--- config.mk ---
export PLATFORM = asap7
export DESIGN_NAME = tlc_multi_phase_flat
export DESIGN_NICKNAME = d
export VERILOG_FILES = /design/src/rtl/tlc_multi_phase_if.sv /design/src/rtl/tlc_multi_phase.sv /design/src/flat_wrapper.sv
export SDC_FILE = /design/constraint.sdc
export NUM_CORES = 1
export LEC_CHECK = 0
export ABC_AREA = 1
export BUFFER_PORTS_ARGS = -buffer_cell BUFx4_ASAP7_75t_R
export CORE_ASPECT_RATIO = 0.7
export CORE_MARGIN = 2
export CORE_UTILIZATION = 57
export CORNER = BC
export CTS_CLUSTER_SIZE = 10
export DETAILED_ROUTE_END_ITERATION = 10
export PLACE_DENSITY_LB_ADDON = 0.3
export SYNTH_ARGS = -nofsm -noshare
export SYNTH_HDL_FRONTEND = slang
export SYNTH_SLANG_ARGS = --single-unit
--- constraint.sdc ---
# times in ps, capacitances in fF
create_clock -name clk -period 327 [get_ports clk]
set_input_delay 65.4 -clock clk [delete_from_list [all_inputs] [get_ports clk]]
set_output_delay 65.4 -clock clk [all_outputs]
set_load 10 [all_outputs]
--- src/rtl/tlc_multi_phase_if.sv ---
// Signal bundle between the multi-phase traffic light controller and its
// environment: demand inputs, lamp drivers, countdown display.
interface tlc_multi_phase_if #(
  parameter int unsigned N_PHASE = 4,
  parameter int unsigned TW      = 6
);
  localparam int unsigned PW = $clog2(N_PHASE);

  logic                   ped_req;
  logic [N_PHASE-1:0]     veh_det;
  logic [2*N_PHASE-1:0]   light;
  logic                   walk;
  logic [PW-1:0]          phase_idx;
  logic [TW-1:0]          timer_display;
  logic                   ped_pending;

  modport master (
    input  ped_req, veh_det,
    output light, walk, phase_idx, timer_display, ped_pending
  );

  modport slave (
    output ped_req, veh_det,
    input  light, walk, phase_idx, timer_display, ped_pending
  );
endinterface

--- src/rtl/tlc_multi_phase.sv ---
// N-phase traffic light controller: green/yellow/all-red per phase, demand-based
// phase skipping, and a latched pedestrian request that shortens green and adds WALK.
module tlc_multi_phase #(
  parameter int unsigned N_PHASE   = 4,
  parameter int unsigned TW        = 6,
  parameter int unsigned GREEN_T   = 10,
  parameter int unsigned YELLOW_T  = 3,
  parameter int unsigned ALLRED_T  = 1,
  parameter int unsigned PED_T     = 5,
  parameter int unsigned MIN_GREEN = 4
) (
  input  logic               clk,
  input  logic               rst,
  tlc_multi_phase_if.master  bus
);
  localparam int unsigned PW = $clog2(N_PHASE);

  localparam logic [TW-1:0] GR_LD    = TW'(GREEN_T - 1);
  localparam logic [TW-1:0] YEL_LD   = TW'(YELLOW_T - 1);
  localparam logic [TW-1:0] AR_LD    = TW'(ALLRED_T - 1);
  localparam logic [TW-1:0] PED_LD   = TW'(PED_T - 1);
  localparam logic [TW-1:0] TRUNC_AT = TW'(GREEN_T - MIN_GREEN);
  localparam logic [2*N_PHASE-1:0] RST_LIGHT = (2*N_PHASE)'(2'b10);

  typedef enum logic [1:0] {GREEN, YELLOW, ALLRED, WALK} state_e;

  state_e                state_q, state_d;
  logic [TW-1:0]         timer_q, timer_d;
  logic [PW-1:0]         phase_q, phase_d;
  logic                  ped_q, ped_d;
  logic [2*N_PHASE-1:0]  light_q, light_d;
  logic                  walk_q, walk_d;

  logic [PW-1:0]         next_phase;
  logic [PW-1:0]         cand;
  logic                  found;

  // First demanding phase after the current one; the current phase is tried last.
  always_comb begin
    next_phase = PW'((32'(phase_q) + 1) % N_PHASE);
    cand       = '0;
    found      = 1'b0;
    for (int unsigned k = 1; k <= N_PHASE; k++) begin
      cand = PW'((32'(phase_q) + k) % N_PHASE);
      if (!found && bus.veh_det[cand]) begin
        next_phase = cand;
        found      = 1'b1;
      end
    end
  end

  always_comb begin
    state_d = state_q;
    timer_d = timer_q - TW'(1);
    phase_d = phase_q;
    ped_d   = ped_q;

    case (state_q)
      GREEN: begin
        if (timer_q == '0 || (ped_q && timer_q <= TRUNC_AT)) begin
          state_d = YELLOW;
          timer_d = YEL_LD;
        end
      end
      YELLOW: begin
        if (timer_q == '0) begin
          state_d = ALLRED;
          timer_d = AR_LD;
        end
      end
      ALLRED: begin
        if (timer_q == '0) begin
          if (ped_q) begin
            state_d = WALK;
            timer_d = PED_LD;
          end else begin
            state_d = GREEN;
            timer_d = GR_LD;
            phase_d = next_phase;
          end
        end
      end
      WALK: begin
        if (timer_q == '0) begin
          state_d = GREEN;
          timer_d = GR_LD;
          phase_d = next_phase;
        end
      end
    endcase

    // Entering WALK serves the request and wins over a simultaneous press.
    if (state_d == WALK && state_q != WALK) begin
      ped_d = 1'b0;
    end else if (state_q != WALK && bus.ped_req) begin
      ped_d = 1'b1;
    end

    light_d = '0;
    case (state_d)
      GREEN:   light_d[{phase_d, 1'b0} +: 2] = 2'b10;
      YELLOW:  light_d[{phase_d, 1'b0} +: 2] = 2'b01;
      default: light_d = '0;
    endcase
    walk_d = (state_d == WALK);
  end

  always_ff @(posedge clk or posedge rst) begin
    if (rst) begin
      state_q <= GREEN;
      timer_q <= GR_LD;
      phase_q <= '0;
      ped_q   <= 1'b0;
      light_q <= RST_LIGHT;
      walk_q  <= 1'b0;
    end else begin
      state_q <= state_d;
      timer_q <= timer_d;
      phase_q <= phase_d;
      ped_q   <= ped_d;
      light_q <= light_d;
      walk_q  <= walk_d;
    end
  end

  assign bus.light         = light_q;
  assign bus.walk          = walk_q;
  assign bus.phase_idx     = phase_q;
  assign bus.timer_display = timer_q;
  assign bus.ped_pending   = ped_q;
endmodule

--- src/flat_wrapper.sv ---
// flat-port wrapper written by rule: the top's interface ports become plain ports
module tlc_multi_phase_flat 
#(
  parameter int unsigned N_PHASE   = 4,
  parameter int unsigned TW        = 6,
  parameter int unsigned GREEN_T   = 10,
  parameter int unsigned YELLOW_T  = 3,
  parameter int unsigned ALLRED_T  = 1,
  parameter int unsigned PED_T     = 5,
  parameter int unsigned MIN_GREEN = 4
)
  (clk, rst, bus_ped_req, bus_veh_det, bus_light, bus_walk, bus_phase_idx, bus_timer_display, bus_ped_pending);
  tlc_multi_phase_if #(.N_PHASE(N_PHASE), .TW(TW)) bus_i ();
  input  logic clk;
  input  logic rst;
  input wire logic [$bits(bus_i.ped_req)-1:0] bus_ped_req;
  input wire logic [$bits(bus_i.veh_det)-1:0] bus_veh_det;
  output wire logic [$bits(bus_i.light)-1:0] bus_light;
  output wire logic [$bits(bus_i.walk)-1:0] bus_walk;
  output wire logic [$bits(bus_i.phase_idx)-1:0] bus_phase_idx;
  output wire logic [$bits(bus_i.timer_display)-1:0] bus_timer_display;
  output wire logic [$bits(bus_i.ped_pending)-1:0] bus_ped_pending;
  assign bus_i.ped_req = bus_ped_req;
  assign bus_i.veh_det = bus_veh_det;
  assign bus_light = bus_i.light;
  assign bus_walk = bus_i.walk;
  assign bus_phase_idx = bus_i.phase_idx;
  assign bus_timer_display = bus_i.timer_display;
  assign bus_ped_pending = bus_i.ped_pending;
  tlc_multi_phase #(.N_PHASE(N_PHASE), .TW(TW), .GREEN_T(GREEN_T), .YELLOW_T(YELLOW_T), .ALLRED_T(ALLRED_T), .PED_T(PED_T), .MIN_GREEN(MIN_GREEN)) u_core (.clk(clk), .rst(rst), .bus(bus_i));
endmodule
--- asap7_excerpts/config.mk ---
# Some lines of asap7/config.mk
# A value set with ?= is a default, which the design's own settings replace.
export DONT_USE_CELLS          = *x1p*_ASAP7* *xp*_ASAP7*
export DONT_USE_CELLS          += SDF* ICG*
export MIN_ROUTING_LAYER       ?= M2
export MIN_CLK_ROUTING_LAYER   ?= M4
export MAX_ROUTING_LAYER       ?= M7
--- asap7_excerpts/tech.lef ---
# Some lines of asap7/lef/asap7_tech_1x_201209.lef
LAYER M1
  TYPE ROUTING ;
  DIRECTION VERTICAL ;
  PITCH 0.036 ;
  WIDTH 0.018 ;
END M1
LAYER M2
  TYPE ROUTING ;
  DIRECTION HORIZONTAL ;
  WIDTH 0.018 ;
  PITCH 0.045 0.036 ;
END M2
LAYER M3
  TYPE ROUTING ;
  DIRECTION VERTICAL ;
  PITCH 0.036 ;
  WIDTH 0.018 ;
END M3
LAYER M4
  TYPE ROUTING ;
  DIRECTION HORIZONTAL ;
  PITCH 0.048 ;
  WIDTH 0.024 ;
END M4
LAYER M5
  TYPE ROUTING ;
  DIRECTION VERTICAL ;
  PITCH 0.048 ;
  WIDTH 0.024 ;
END M5
LAYER M6
  TYPE ROUTING ;
  DIRECTION HORIZONTAL ;
  PITCH 0.064 ;
  WIDTH 0.032 ;
END M6
LAYER M7
  TYPE ROUTING ;
  DIRECTION VERTICAL ;
  PITCH 0.064 ;
  WIDTH 0.032 ;
  TYPE ROUTING ;
  DIRECTION VERTICAL ;
END M7
# Some lines of asap7/lef/asap7sc7p5t_28_R_1x_220121a.lef
SITE asap7sc7p5t
  CLASS CORE ;
  SIZE 0.054 BY 0.270 ;
END asap7sc7p5t
--- asap7_excerpts/setRC.tcl ---
# Some lines of asap7/setRC.tcl
# Resistance in kohm and capacitance in fF, per um of wire. Final timing uses extracted values instead.
set_layer_rc -layer M2 -resistance 4.62311E-02 -capacitance 1.84542E-01
set_layer_rc -layer M3 -resistance 3.63251E-02 -capacitance 1.53955E-01
set_layer_rc -layer M4 -resistance 2.03083E-02 -capacitance 1.89434E-01
set_layer_rc -layer M5 -resistance 1.93005E-02 -capacitance 1.71593E-01
set_layer_rc -layer M6 -resistance 1.18619E-02 -capacitance 1.76146E-01
set_layer_rc -layer M7 -resistance 1.25311E-02 -capacitance 1.47030E-01
set_wire_rc -signal -resistance 3.23151E-02 -capacitance 1.73323E-01
set_wire_rc -clock -resistance 5.13971E-02 -capacitance 1.44549E-01
--- asap7_excerpts/cells.lib ---
/* Excerpt of the cell library that the flow read, with its values unchanged. It holds, for a
   selection of cell families, the type with the most total area after synthesis (run 1). It also
   covers part of the worst setup path after layout (run 1). Some of that path's arcs have their
   delay table, in full. Of an arc's conditions, only those that set its delay on the path are kept.
   Units and nominal conditions, the same in each file, are given once. Other cells, attributes and
   tables are omitted. */
/* asap7/lib/NLDM/asap7sc7p5t_INVBUF_RVT_FF_nldm_220122.lib.gz */
library (asap7sc7p5t_INVBUF_RVT_FF_nldm_211120) {
  delay_model : table_lookup;
  capacitive_load_unit (1,ff);
  leakage_power_unit : "1pW";
  time_unit : "1ps";
  voltage_unit : "1V";
  nom_temperature : 0;
  nom_voltage : 0.77;
  operating_conditions (PVT_0P77V_0C) {
    process : 1;
    temperature : 0;
    voltage : 0.77;
  }
  lu_table_template (delay_template_7x7_x1) {
    variable_1 : input_net_transition;
    variable_2 : total_output_net_capacitance;
  }
  cell (INVx3_ASAP7_75t_R) {
    area : 0.0729;
    pin (Y) {
      direction : output;
      function : "!A";
      timing () {
        related_pin : "A";
        timing_sense : negative_unate;
        timing_type : combinational;
        cell_fall (delay_template_7x7_x1) {
          index_1 ("5, 10, 20, 40, 80, 160, 320");
          index_2 ("1.44, 2.88, 5.76, 11.52, 23.04, 46.08, 92.16");
          values ( \
            "3.94595, 5.15738, 7.41293, 11.901, 20.8236, 38.685, 74.3975", \
            "4.88319, 6.47355, 8.99894, 13.435, 22.4194, 40.3153, 75.9561", \
            "6.05869, 8.23703, 11.5694, 16.7122, 25.6521, 43.4184, 79.0566", \
            "7.5174, 10.3766, 14.8628, 21.7159, 32.1808, 49.7489, 85.6011", \
            "9.16174, 12.9761, 18.9832, 28.1473, 41.9186, 62.8259, 98.5197", \
            "10.7417, 15.8353, 23.78, 36.1412, 54.7289, 82.2742, 124.39", \
            "11.5176, 18.3699, 29.0326, 45.4385, 70.5542, 107.662, 162.674" \
          );
        }
      }
    }
    pin (A) {
      direction : input;
      capacitance : 1.95945;
    }
  }
}
/* asap7/lib/NLDM/asap7sc7p5t_OA_RVT_FF_nldm_211120.lib.gz */
library (asap7sc7p5t_OA_RVT_FF_nldm_211120) {
  lu_table_template (delay_template_7x7_x1) {
    variable_1 : input_net_transition;
    variable_2 : total_output_net_capacitance;
  }
  cell (OAI21x1_ASAP7_75t_R) {
    area : 0.11664;
    leakage_power () {
      value : 91.5746;
    }
    pin (Y) {
      direction : output;
      function : "(!A1 * !A2) + (!B)";
      timing () {
        related_pin : "B";
        timing_sense : negative_unate;
        timing_type : combinational;
        when : "(!A1 * A2)";
        cell_fall (delay_template_7x7_x1) {
          index_1 ("5, 10, 20, 40, 80, 160, 320");
          index_2 ("0.72, 1.44, 2.88, 5.76, 11.52, 23.04, 46.08");
          values ( \
            "6.41503, 7.94793, 10.8912, 16.7177, 28.2227, 51.147, 97.0031", \
            "7.78411, 9.36725, 12.2977, 18.1639, 29.6751, 52.5956, 98.4508", \
            "9.66994, 11.7389, 15.2334, 21.1872, 32.652, 55.5896, 101.466", \
            "12.1052, 14.8063, 19.3571, 26.8192, 38.8282, 61.7045, 107.501", \
            "15.1958, 18.5703, 24.6103, 34.2527, 49.8587, 74.4561, 119.809", \
            "19.0765, 23.6156, 31.3625, 44.044, 64.2325, 95.8091, 145.462", \
            "23.9002, 29.6323, 39.6863, 56.1053, 82.5741, 124.173, 187.561" \
          );
        }
      }
    }
    pin (A1) {
      direction : input;
      capacitance : 1.23921;
    }
    pin (A2) {
      direction : input;
      capacitance : 1.07892;
    }
    pin (B) {
      direction : input;
      capacitance : 1.37889;
    }
  }
}
/* asap7/lib/NLDM/asap7sc7p5t_SIMPLE_RVT_FF_nldm_211120.lib.gz */
library (asap7sc7p5t_SIMPLE_RVT_FF_nldm_250407) {
  cell (NAND2x1_ASAP7_75t_R) {
    area : 0.08748;
    cell_leakage_power : 73.0228;
    leakage_power () {
      value : 73.0228;
    }
    pin (Y) {
      direction : output;
      function : "(!A) + (!B)";
    }
    pin (A) {
      direction : input;
      capacitance : 1.07898;
    }
    pin (B) {
      direction : input;
      capacitance : 1.08055;
    }
  }
}
/* asap7/lib/NLDM/asap7sc7p5t_SEQ_RVT_FF_nldm_220123.lib */
library (asap7sc7p5t_SEQ_RVT_FF_nldm_220123) {
  cell (DFFASRHQNx1_ASAP7_75t_R) {
    area : 0.37908;
    leakage_power () {
      value : 190.671;
    }
    pin (QN) {
      direction : output;
      function : "IQN";
    }
    pin (CLK) {
      direction : input;
      capacitance : 0.503152;
    }
    pin (D) {
      direction : input;
      capacitance : 0.623429;
    }
    pin (RESETN) {
      direction : input;
      capacitance : 0.802909;
    }
    pin (SETN) {
      direction : input;
      capacitance : 1.16446;
    }
    ff (IQN,IQNN) {
      clear : "!SETN";
      clocked_on : "CLK";
      next_state : "!D";
      preset : "!RESETN";
    }
  }
}
The excerpt's cells in the synthesized netlist (run 1):

Instances and area
* DFFASRHQNx1: number 20, area 7.582 sq um
* NAND2x1: number 20, area 1.750 sq um
* OAI21x1: number 15, area 1.750 sq um
* INVx3: number 1, area 0.073 sq um
* types not in the excerpt (22): number 113, area 10.323 sq um
* all cells: number 169, area 21.476 sq um

Cell delays on the worst setup path of the routed design (run 1):

Extracted parasitics: loads include the wires, and delays are computed at the effective capacitance, not at the whole load.

* kind: register to register
* launch clock arrival: 35.0 ps

Arc by arc
* DFFASRHQNx1: arc CLK->QN, edges rise->rise, input wire delay 0.0 ps, input transition 26.2 ps, fanout 10, output load 13.06 fF, cell delay 81.6 ps
* XOR2x2: arc A->Y, edges rise->rise, input wire delay 0.8 ps, input transition 88.1 ps, fanout 5, output load 7.44 fF, cell delay 46.7 ps
* OAI21x1: arc B->Y, edges rise->fall, input wire delay 0.8 ps, input transition 28.8 ps, fanout 1, output load 2.38 fF, cell delay 15.5 ps
* NAND2x2: arc A->Y, edges fall->rise, input wire delay 0.4 ps, input transition 19.7 ps, fanout 5, output load 8.31 fF, cell delay 21.9 ps
* INVx3: arc A->Y, edges rise->fall, input wire delay 0.3 ps, input transition 31.7 ps, fanout 2, output load 2.76 fF, cell delay 9.2 ps
* NAND2x1: arc B->Y, edges fall->rise, input wire delay 0.2 ps, input transition 11.6 ps, fanout 1, output load 1.14 fF, cell delay 9.4 ps
* NAND2x1: arc A->Y, edges rise->fall, input wire delay 0.1 ps, input transition 14.1 ps, fanout 1, output load 1.28 fF, cell delay 8.3 ps
* OAI21x1: arc A2->Y, edges fall->rise, input wire delay 0.1 ps, input transition 11.4 ps, fanout 2, output load 3.01 fF, cell delay 15.0 ps
* NAND3x1: arc A->Y, edges rise->fall, input wire delay 0.2 ps, input transition 24.8 ps, fanout 1, output load 1.12 fF, cell delay 9.5 ps
* AOI21x1: arc A2->Y, edges fall->rise, input wire delay 0.1 ps, input transition 14.1 ps, fanout 5, output load 6.29 fF, cell delay 23.7 ps
* NAND2x2: arc B->Y, edges rise->fall, input wire delay 0.7 ps, input transition 43.3 ps, fanout 5, output load 6.88 fF, cell delay 19.0 ps
* NOR3x1: arc A->Y, edges fall->rise, input wire delay 1.3 ps, input transition 27.7 ps, fanout 1, output load 1.03 fF, cell delay 11.7 ps

* arrival: 311.7 ps
* required time: 348.7 ps
* setup slack: 37.0 ps

==> summary.txt, run 1 <==
Status
  – Outcome: complete, no violations

Worst setup path
  – CP Data Required Time: 349 ps
  – Worst EP arrival: 312 ps
  – Top delay family on crit path: flip-flops
  – CP peak stage delay: 82 ps
  – CP startpoint: u_core.bus.phase_idx[0]$_DFF_PP0_
  – Critical Path End Type: flop
  – Buf/Inv on CP: 1
  – Critical path cell sequence: XOR2x2 > OAI21x1 > NAND2x2 > INVx3 > NAND2x1 > NAND2x1 > OAI21x1 > NAND3x1 > AOI21x1 > NAND2x2 > NOR3x1
  – CP max stage cell: DFFASRHQNx1
  – Critical path class: reg -> reg
  – Critical path fanouts, max: 10
  – Reg2reg start: u_core.bus.phase_idx[0]$_DFF_PP0_
  – Crit start category: flop

Yosys
  – Yosys top cell by area: DFFASRHQNx1
  – Synth cell count leaders: INVx1, DFFASRHQNx1, NAND2x1
  – Cells after synthesis: 169
  – Ys async rst share: 1.000
  – Top_reg_cell synth: DFFASRHQNx1
  – Warnings, synthesis: 1
  – Yosys reg bits: 20
  – Area of the mapped netlist: 21.48 um^2
  – Count leader, synth: INVx1
  – Sequential cell area fraction in the yosys report: 0.3530
  – Synth cell types: 26
  – Largest cells by area after synthesis: DFFASRHQNx1, NAND2x1, OAI21x1, NOR2x1, INVx1
  – Top-area cell type share of the netlist area: 0.3530
  – Avg Cell Area, Syn: 0.1271 um^2

Power and ir drop
  – Leakage Power: 12.86 nW
  – Switch share: 0.5820
  – Internal power: 0.3351 mW
  – Clock Power Share: 0.055
  – Combinational Power Share: 0.750
  – PD cells: 31070 nW/um^2
  – Sw Pwr: 0.4667 mW
  – Flop pwr share: 0.195
  – Peak supply drop: 7.112 mV

Global routing
  – Global Route M4 Usage: 0.01935
  – Overflow after GRT: 0
  – Vias in the first global route: 1384
  – GR Util M3: 0.09294
  – M2 Use GR: 0.1164
  – Largest net degree at the start of global routing: 21
  – GRT Overall Usage: 0.04823
  – Layer with the highest usage: M2
  – First-pass GRT wire length: 661 um

Layout
  – # diodes: 0
  – Share of layout cells above drive strength 1: 0.2430
  – Layout Cells excl Fill: 250
  – Synthesis-to-finish area growth: 20.16%
  – Final Util: 0.7338
  – Final nets: 222

Placed design
  – GP Congestion: 0.5256
  – Pre-CTS setup slack: 44.90 ps
  – DPL Wire Length: 341.9 um
  – Placed instance count: 246
  – Port bufs: 24

Die
  – # rows: 18
  – Die Ht: 9.135 um
  – Initial Utilization: 0.6107
  – Die width: 11.34 um
  – Ports: 25
  – Core box area: 35.17 um^2
  – Die ar.: 103.6 um^2

Timing
  – Fin crit share: 0.8869
  – Final setup fails: 0
  – Final TNS setup: 0 ps
  – Transition time of the tightest slew-check pin: 124.7 ps
  – Tmin final: 290.0 ps
  – Slew headroom: 0.6102
  – RSZ-0062 raised after global routing: no
  – Slew Viols, Final: 0
  – Fin. Hold Viols: 0
  – Fmax: 3.448 GHz
  – Setup Skew: 2.977 ps
  – Setup WS post-layout: 36.97 ps

Route
  – DRC errors left: 0
  – Detail Route Antenna Nets: 0
  – Per-cell routed wire length: 1.560 um
  – First-pass iteration count of the detailed router: 2
  – Via/cell ratio: 6.072
  – Post-Route WL: 390 um
  – DR vias: 1518
  – DR iter-0 viols: 87

Clocking
  – Hold buffers post-CTS: 0
  – CTS buffer count: 3
  – CTS tree: done
  – Clock transition at path regs: 26 ps
  – Clk buf depth: 2
  – Clock insertion delay at the later pin of the skew report: 35 ps
  – Setup Fix Bufs, Post-CTS: 0
  – Cts repair resizes: 0
  – Clk root buf: BUFx2
  – Sink Count: 20
  – H-tree depth: 1

Worst hold path
  – Hold path start: u_core.bus.timer_display[5]$_DFF_PP0_
  – HP Class: reg -> reg

Flow run
  – # Max-Cap Violations: 0
-- worst paths after layout --
kind                                                          to  slack [ps]  cells past startpoint
min in group asynchronous              u_core.bus.walk$_DFF_PP0_          61                      2
max in group asynchronous  u_core.bus.timer_display[3]$_DFF_PP1_         216                      2
min                        u_core.bus.timer_display[4]$_DFF_PP0_          46                      1
min reg2reg                u_core.bus.timer_display[4]$_DFF_PP0_          46                      1
max reg2reg                        u_core.bus.light[3]$_DFF_PP0_          37                     11
max                                u_core.bus.light[3]$_DFF_PP0_          37                     11
-- layout make-up --
type / instances / area, um^2
multi-input combinational: 106 / 11.63
tap: 36 / 1.050
timing repair buffer: 25 / 2.537
clock inverter: 1 / 0.07290
sequential: 20 / 7.582
inverter: 39 / 1.837
fill: 179 / 9.360
tie: 20 / 0.8748
clock buffer: 3 / 0.2187
-- worst register-to-register path, delay by kind of cell (launching register included) --
family	cells	stage delay [ps]
compound gates	3	55
simple gates	6	83
buf+inv	1	9
flops	1	82
xor+xnor	1	48
-- per-layer routing --
layer | routed length [um] | part of all wire
M7 | 0 | 0
M6 | 0 | 0
M5 | 5 | 0.013
M4 | 44 | 0.11
M3 | 187 | 0.48
M2 | 153 | 0.39
-- registers in the layout, indices dropped and copies added (netlist names) --
signal and count:
u_core.bus.timer_display 6, u_core.bus.ped_pending 1, u_core.bus.light 8, u_core.state_q 2, u_core.bus.walk 1, u_core.bus.phase_idx 2
-- cells in the final DEF (no fill, tap or decap), types with 2 or more instances in the layout --
master / synthesis / layout
INVx1: 34 / 34
BUFx4: 0 / 24
NAND2x1: 20 / 20
DFFASRHQNx1: 20 / 20
TIEHIx1: 1 / 20
NOR2x1: 18 / 18
OAI21x1: 15 / 15
AO21x1: 8 / 8
AOI21x1: 8 / 8
NAND2x2: 5 / 5
AND2x2: 5 / 5
NOR3x1: 5 / 5
AND3x1: 4 / 4
OA21x2: 4 / 4
AOI211x1: 4 / 4
INVx2: 3 / 3
NAND3x1: 3 / 3
BUFx2: 0 / 3
XOR2x2: 2 / 2
INVx3: 1 / 2
-- power groups by stage --
stage	clock network (mW)	logic (mW)	registers [mW]
floorplan	0	0.533	0.147
global placement	0	0.593	0.158
detailed placement	0	0.604	0.159
CTS	0.0446	0.604	0.156
global route	0.0472	0.626	0.159
finish	0.0439	0.601	0.157
-- through the flow --
step                      power, mW  hold WS [ps]  cell area, um^2
after CTS                    0.8051         46.43            25.81
after detailed placement     0.7625         46.12            25.52
after global routing         0.8317         48.26            25.81
final                        0.8018         46.50            25.81
after floorplan              0.6806         43.83            22.31
after global placement       0.7516         45.20            25.52
-- logic make-up (layout without fill, tap and decap cells) --
kind of cell           count (synthesis)  count (layout)  share of synthesized area
XOR/XNOR                               4               4                    0.03055
flip-flops                            20              20                     0.3530
AO/OA/AOI/OAI                         39              39                     0.2091
other                                  1              20                   0.002037
buffers and inverters                 42              68                     0.1032
AND/OR/NAND/NOR                       63              63                     0.3021
Power figures use the tool's default switching activity.
==> run 2: changes to the inputs <==
--- a/config.mk
+++ b/config.mk
@@ -7,7 +7,6 @@
 export LEC_CHECK = 0
 export ABC_AREA = 1
 export BUFFER_PORTS_ARGS = -buffer_cell BUFx4_ASAP7_75t_R
-export CORE_ASPECT_RATIO = 0.7
 export CORE_MARGIN = 2
 export CORE_UTILIZATION = 57
 export CORNER = BC
==> summary.txt, run 2 (synthesized netlist as in run 1, its figures left out) <==
Timing
  – Setup WS post-layout: 41.10 ps
  – Fin Hold WS: 46.58 ps
  – Fin crit share: 0.8743
  – Setup Skew: 3.224 ps
  – RSZ-0062 raised after global routing: no
  – Final TNS setup: 0 ps
  – Final setup fails: 0
  – Tmin final: 285.9 ps
  – Fmax: 3.498 GHz
  – Slew headroom: 0.6046
  – Fin. Hold Viols: 0
  – Slew Viols, Final: 0
  – Transition time of the tightest slew-check pin: 126.5 ps

Worst setup path
  – Critical Path End Type: flop
  – Register-to-Register Path Depth: 13
  – Reg2reg start: u_core.bus.phase_idx[0]$_DFF_PP0_
  – Reg2Reg Capture Point: u_core.bus.light[2]$_DFF_PP0_
  – Critical path class: reg -> reg
  – R2r setup slk: 41 ps
  – Crit start category: flop
  – Worst EP arrival: 309 ps
  – Critical path fanouts, max: 9
  – CP Data Required Time: 350 ps

Layout
  – Share of layout cells above drive strength 1: 0.2430
  – Final Util: 0.7248
  – Final nets: 222
  – Max reg flops: 8
  – Synthesis-to-finish area growth: 21.25%
  – Highest-count cells in the layout ignoring fill and taps: INVx1, BUFx4, NAND2x1, DFFASRHQNx1, TIEHIx1
  – # diodes: 0
  – Commonest non-fill, non-tap cell in the layout: INVx1

Route
  – DR iter-0 viols: 19
  – Via/cell ratio: 5.837
  – DRC errors left: 0
  – First-pass iteration count of the detailed router: 2
  – DR vias: 1506
  – Routed wl M4: 33 um
  – M3 wire len: 213 um
  – Wire length on M2: 130 um
  – Detail Route Antenna Nets: 0
  – Per-cell routed wire length: 1.523 um
  – Post-Route WL: 393 um

Placed design
  – DPL Wire Length: 334 um
  – Port bufs: 24
  – Pre-CTS setup slack: 46.43 ps
  – GP Congestion: 0.5476

Global routing
  – Vias in the first global route: 1502
  – GRT Overall Usage: 0.05041
  – Largest net degree at the start of global routing: 21
  – Overflow after GRT: 0
  – First-pass GRT wire length: 665 um

Flow run
  – # Max-Cap Violations: 0

Worst hold path
  – HP Class: reg -> reg
  – Hold path start: u_core.bus.timer_display[5]$_DFF_PP0_
  – Hold worst-path end: u_core.bus.timer_display[4]$_DFF_PP0_
  – WHS Path Cells: 1

Power and ir drop
  – PD cells: 30750 nW/um^2
  – Leakage Power: 12.86 nW
  – Peak supply drop: 7.484 mV

Die
  – Initial Utilization: 0.5978
  – Die ar.: 102.8 um^2
  – Die Ht: 10.14 um
  – # rows: 22
  – Core box area: 35.93 um^2
  – Ports: 25
  – Die width: 10.14 um

Clocking
  – Clk buf depth: 2
  – CTS buffer count: 3
  – Clock transition at path regs: 25 ps
  – Clk root buf: BUFx2
  – Hold buffers post-CTS: 0
  – Cts repair resizes: 0
  – H-tree depth: 1
  – Setup Fix Bufs, Post-CTS: 0
  – Sink Count: 20
  – Clock insertion delay at the later pin of the skew report: 35 ps
  – CTS tree: done

Status
  – Outcome: complete, no violations
[run 2: how the worst max path moves through the flow]
stage | start | slack, ps | to | cells after the start
global placement | u_core.bus.phase_idx[0]$_DFF_PP0_ | 53 | u_core.bus.light[2]$_DFF_PP0_ | 11
CTS | u_core.bus.phase_idx[0]$_DFF_PP0_ | 43 | u_core.bus.light[2]$_DFF_PP0_ | 13
finish | u_core.bus.phase_idx[0]$_DFF_PP0_ | 41 | u_core.bus.light[2]$_DFF_PP0_ | 13
floorplan | u_core.bus.phase_idx[0]$_DFF_PP0_ | 71 | u_core.bus.light[0]$_DFF_PP0_ | 13
global route | u_core.bus.phase_idx[0]$_DFF_PP0_ | 29 | u_core.bus.light[2]$_DFF_PP0_ | 13
detailed placement | u_core.bus.phase_idx[0]$_DFF_PP0_ | 46 | u_core.bus.light[2]$_DFF_PP0_ | 13
[run 2: where the power goes]
group          switching [mW]  internal [mW]
registers              0.0356          0.120
logic                   0.400          0.200
clock network          0.0304         0.0142
total                   0.466          0.335
[run 2: metrics by stage]
step | std cells | power, mW | cell area, um^2
floorplan | 188 | 0.6806 | 22.31
global placement | 254 | 0.7492 | 25.75
detailed placement | 254 | 0.7598 | 25.75
CTS | 258 | 0.8045 | 26.04
global route | 258 | 0.8324 | 26.04
finish | 258 | 0.8008 | 26.04
[run 2: metal layers]
metal	share of wire	up-vias	global-route usage
M1	-	592	-
M2	0.33	819	0.09227
M3	0.54	78	0.1123
M4	0.084	17	0.02093
M5	0.038	0	0.01741
M6	0	0	0
M7	0	-	0
[run 2: critical path, stage by stage (launching register included)]
cell	delay, ps
DFFASRHQNx1	79
INVx5	21
NOR2x1	16
NOR2x1	14
NAND2x1	12
NAND2x2	19
INVx3	9
NAND2x1	9
NAND2x1	8
OAI21x1	15
NAND3x1	10
AOI21x1	24
NAND2x2	19
NOR3x1	11
[run 2: cell type report]
type                       instances  area [um^2]
tie                               20       0.8748
clock inverter                     1      0.07290
timing repair buffer              25        2.537
fill                             196        9.885
sequential                        20        7.582
tap                               44        1.283
multi-input combinational        106        11.63
clock buffer                       3       0.2187
inverter                          39        1.837
==> run 3: changes to the inputs <==
--- a/config.mk
+++ b/config.mk
@@ -8,7 +8,7 @@
 export ABC_AREA = 1
 export BUFFER_PORTS_ARGS = -buffer_cell BUFx4_ASAP7_75t_R
 export CORE_MARGIN = 2
-export CORE_UTILIZATION = 57
+export CORE_UTILIZATION = 30
 export CORNER = BC
 export CTS_CLUSTER_SIZE = 10
 export DETAILED_ROUTE_END_ITERATION = 10
==> summary.txt, run 3 (synthesized netlist as in run 1, its figures left out) <==
Status
  – Outcome: complete, no violations

Worst setup path
  – Critical path class: reg -> reg
  – CP Data Required Time: 352 ps
  – Crit start category: flop
  – Buf/Inv on CP: 3
  – Critical path cell sequence: BUFx6f > INVx5 > NOR2x1 > NOR2x1 > NAND2x1 > NAND2x2 > INVx3 > NAND2x1 > NAND2x1 > OAI21x1 > NAND3x1 > AOI21x1 > NAND2x2 > NOR3x1
  – Critical Path End Type: flop
  – Critical path fanouts, max: 9
  – CP peak stage delay: 61 ps
  – CP max stage cell: DFFASRHQNx1
  – Top delay family on crit path: simple AND/OR/NAND/NOR gates
  – Worst EP arrival: 301 ps
  – Critical Path Most Common Cell: NAND2x1

Clocking
  – CTS buffer count: 3
  – Cts repair resizes: 0
  – Hold buffers post-CTS: 0
  – Clock transition at path regs: 29 ps
  – H-tree depth: 1
  – CTS tree: done
  – Setup Fix Bufs, Post-CTS: 0
  – Clk root buf: BUFx2
  – Clock insertion delay at the later pin of the skew report: 35 ps
  – Clk buf depth: 2
  – Sink Count: 20

Timing
  – Transition time of the tightest slew-check pin: 74.30 ps
  – Setup Skew: 2.653 ps
  – RSZ-0062 raised after global routing: no
  – Fmax: 3.631 GHz
  – Fin crit share: 0.8422
  – Fin. Hold Viols: 0
  – Final TNS setup: 0 ps
  – Final setup fails: 0
  – Tmin final: 275.4 ps
  – Slew Viols, Final: 0
  – Fin Hold WS: 46.50 ps
  – Slew headroom: 0.7678
  – Setup WS post-layout: 51.59 ps

Route
  – Via/cell ratio: 5.204
  – M3 wire len: 168 um
  – DR iter-0 viols: 15
  – Wire length on M2: 162 um
  – DRC errors left: 0
  – Routed wl M4: 27 um
  – First-pass iteration count of the detailed router: 2
  – DR vias: 1431
  – Per-cell routed wire length: 1.345 um
  – Post-Route WL: 370 um
  – Detail Route Antenna Nets: 0

Layout
  – Final nets: 223
  – Fillers: 370
  – Design area: 26.65 um^2
  – Synthesis-to-finish area growth: 24.10%
  – Max reg flops: 8
  – # diodes: 0
  – Highest-count cells in the layout ignoring fill and taps: INVx1, BUFx4, NAND2x1, DFFASRHQNx1, TIEHIx1
  – Commonest non-fill, non-tap cell in the layout: INVx1
  – Share of layout cells above drive strength 1: 0.2465

Die
  – Initial Utilization: 0.3168
  – Die width: 12.46 um
  – Ports: 25
  – Die Ht: 12.46 um
  – Core box area: 67.80 um^2
  – # rows: 30
  – Die ar.: 155.3 um^2

Placed design
  – Port bufs: 24
  – GP Congestion: 0.5265
  – DP Area: 26.36 um^2
  – DPL Wire Length: 318.7 um
  – Pre-CTS setup slack: 53.46 ps

Power and ir drop
  – Leakage Power: 13.01 nW
  – Clock Power Share: 0.057
  – Internal power: 0.3365 mW
  – Sw Pwr: 0.4598 mW
  – PD cells: 29880 nW/um^2
  – Peak supply drop: 4.702 mV
  – Flop pwr share: 0.189
  – Combinational Power Share: 0.754
  – Switch share: 0.5774

Global routing
  – Largest net degree at the start of global routing: 21
  – Vias in the first global route: 1311
  – First-pass GRT wire length: 612 um
  – Overflow after GRT: 0
  – GRT Overall Usage: 0.03047

Flow run
  – # Max-Cap Violations: 0

Worst hold path
  – HP Class: reg -> reg
[run 3: per-layer routing]
metal | global-route usage | share of wire
M2 | 0.07313 | 0.44
M3 | 0.05727 | 0.45
M4 | 0.006507 | 0.073
M5 | 0.01147 | 0.030
M6 | 0 | 0
M7 | 0 | 0
[run 3: final timing paths]
| path | slack (ps) | startpoint | endpoint | cells after the start |
|---|---|---|---|---|
| min in group asynchronous | 50 | rst | u_core.bus.phase_idx[1]$_DFF_PP0_ | 3 |
| max reg2reg | 52 | u_core.bus.phase_idx[0]$_DFF_PP0_ | u_core.bus.light[2]$_DFF_PP0_ | 14 |
| min reg2reg | 47 | u_core.bus.timer_display[5]$_DFF_PP0_ | u_core.bus.timer_display[4]$_DFF_PP0_ | 1 |
| max in group asynchronous | 243 | rst | u_core.bus.timer_display[3]$_DFF_PP1_ | 3 |
| min | 47 | u_core.bus.timer_display[5]$_DFF_PP0_ | u_core.bus.timer_display[4]$_DFF_PP0_ | 1 |
| max | 52 | u_core.bus.phase_idx[0]$_DFF_PP0_ | u_core.bus.light[2]$_DFF_PP0_ | 14 |
[run 3: final cells by class]
class                      instances  area, um^2  area share
multi-input combinational        106       11.63      0.4365
sequential                        20       7.582      0.2845
timing repair buffer              26       2.683      0.1007
inverter                          39       1.837     0.06893
tap                               60       1.750     0.06565
tie                               20      0.8748     0.03282
clock buffer                       3      0.2187    0.008206
clock inverter                     1     0.07290    0.002735
[run 3: worst reg2reg max path, stage delays in order (launching register included)]
cell         delay (ps)
DFFASRHQNx1          61
BUFx6f               26
INVx5                12
NOR2x1               15
NOR2x1               14
NAND2x1              13
NAND2x2              19
INVx3                10
NAND2x1               9
NAND2x1               8
OAI21x1              15
NAND3x1              10
AOI21x1              24
NAND2x2              20
NOR3x1               11
[run 3: through the flow]
| step | cells | util | total power [mW] |
|---|---|---|---|
| 2_1_floorplan | 188 | - | 0.6806 |
| 3_3_place_gp | 271 | 0.3888 | 0.7585 |
| 3_5_place_dp | 271 | 0.3888 | 0.7602 |
| 4_1_cts | 275 | 0.3931 | 0.8049 |
| 5_1_grt | 275 | 0.3931 | 0.8310 |
| 6_report | 275 | 0.3931 | 0.7963 |
[run 3: power groups by stage]
stage                     logic, mW  clock network, mW  registers (mW)
after floorplan               0.533                  0           0.147
after global placement        0.605                  0           0.153
after detailed placement      0.607                  0           0.154
after CTS                     0.607             0.0465           0.151
after global routing          0.629             0.0492           0.153
final                         0.600             0.0455           0.150
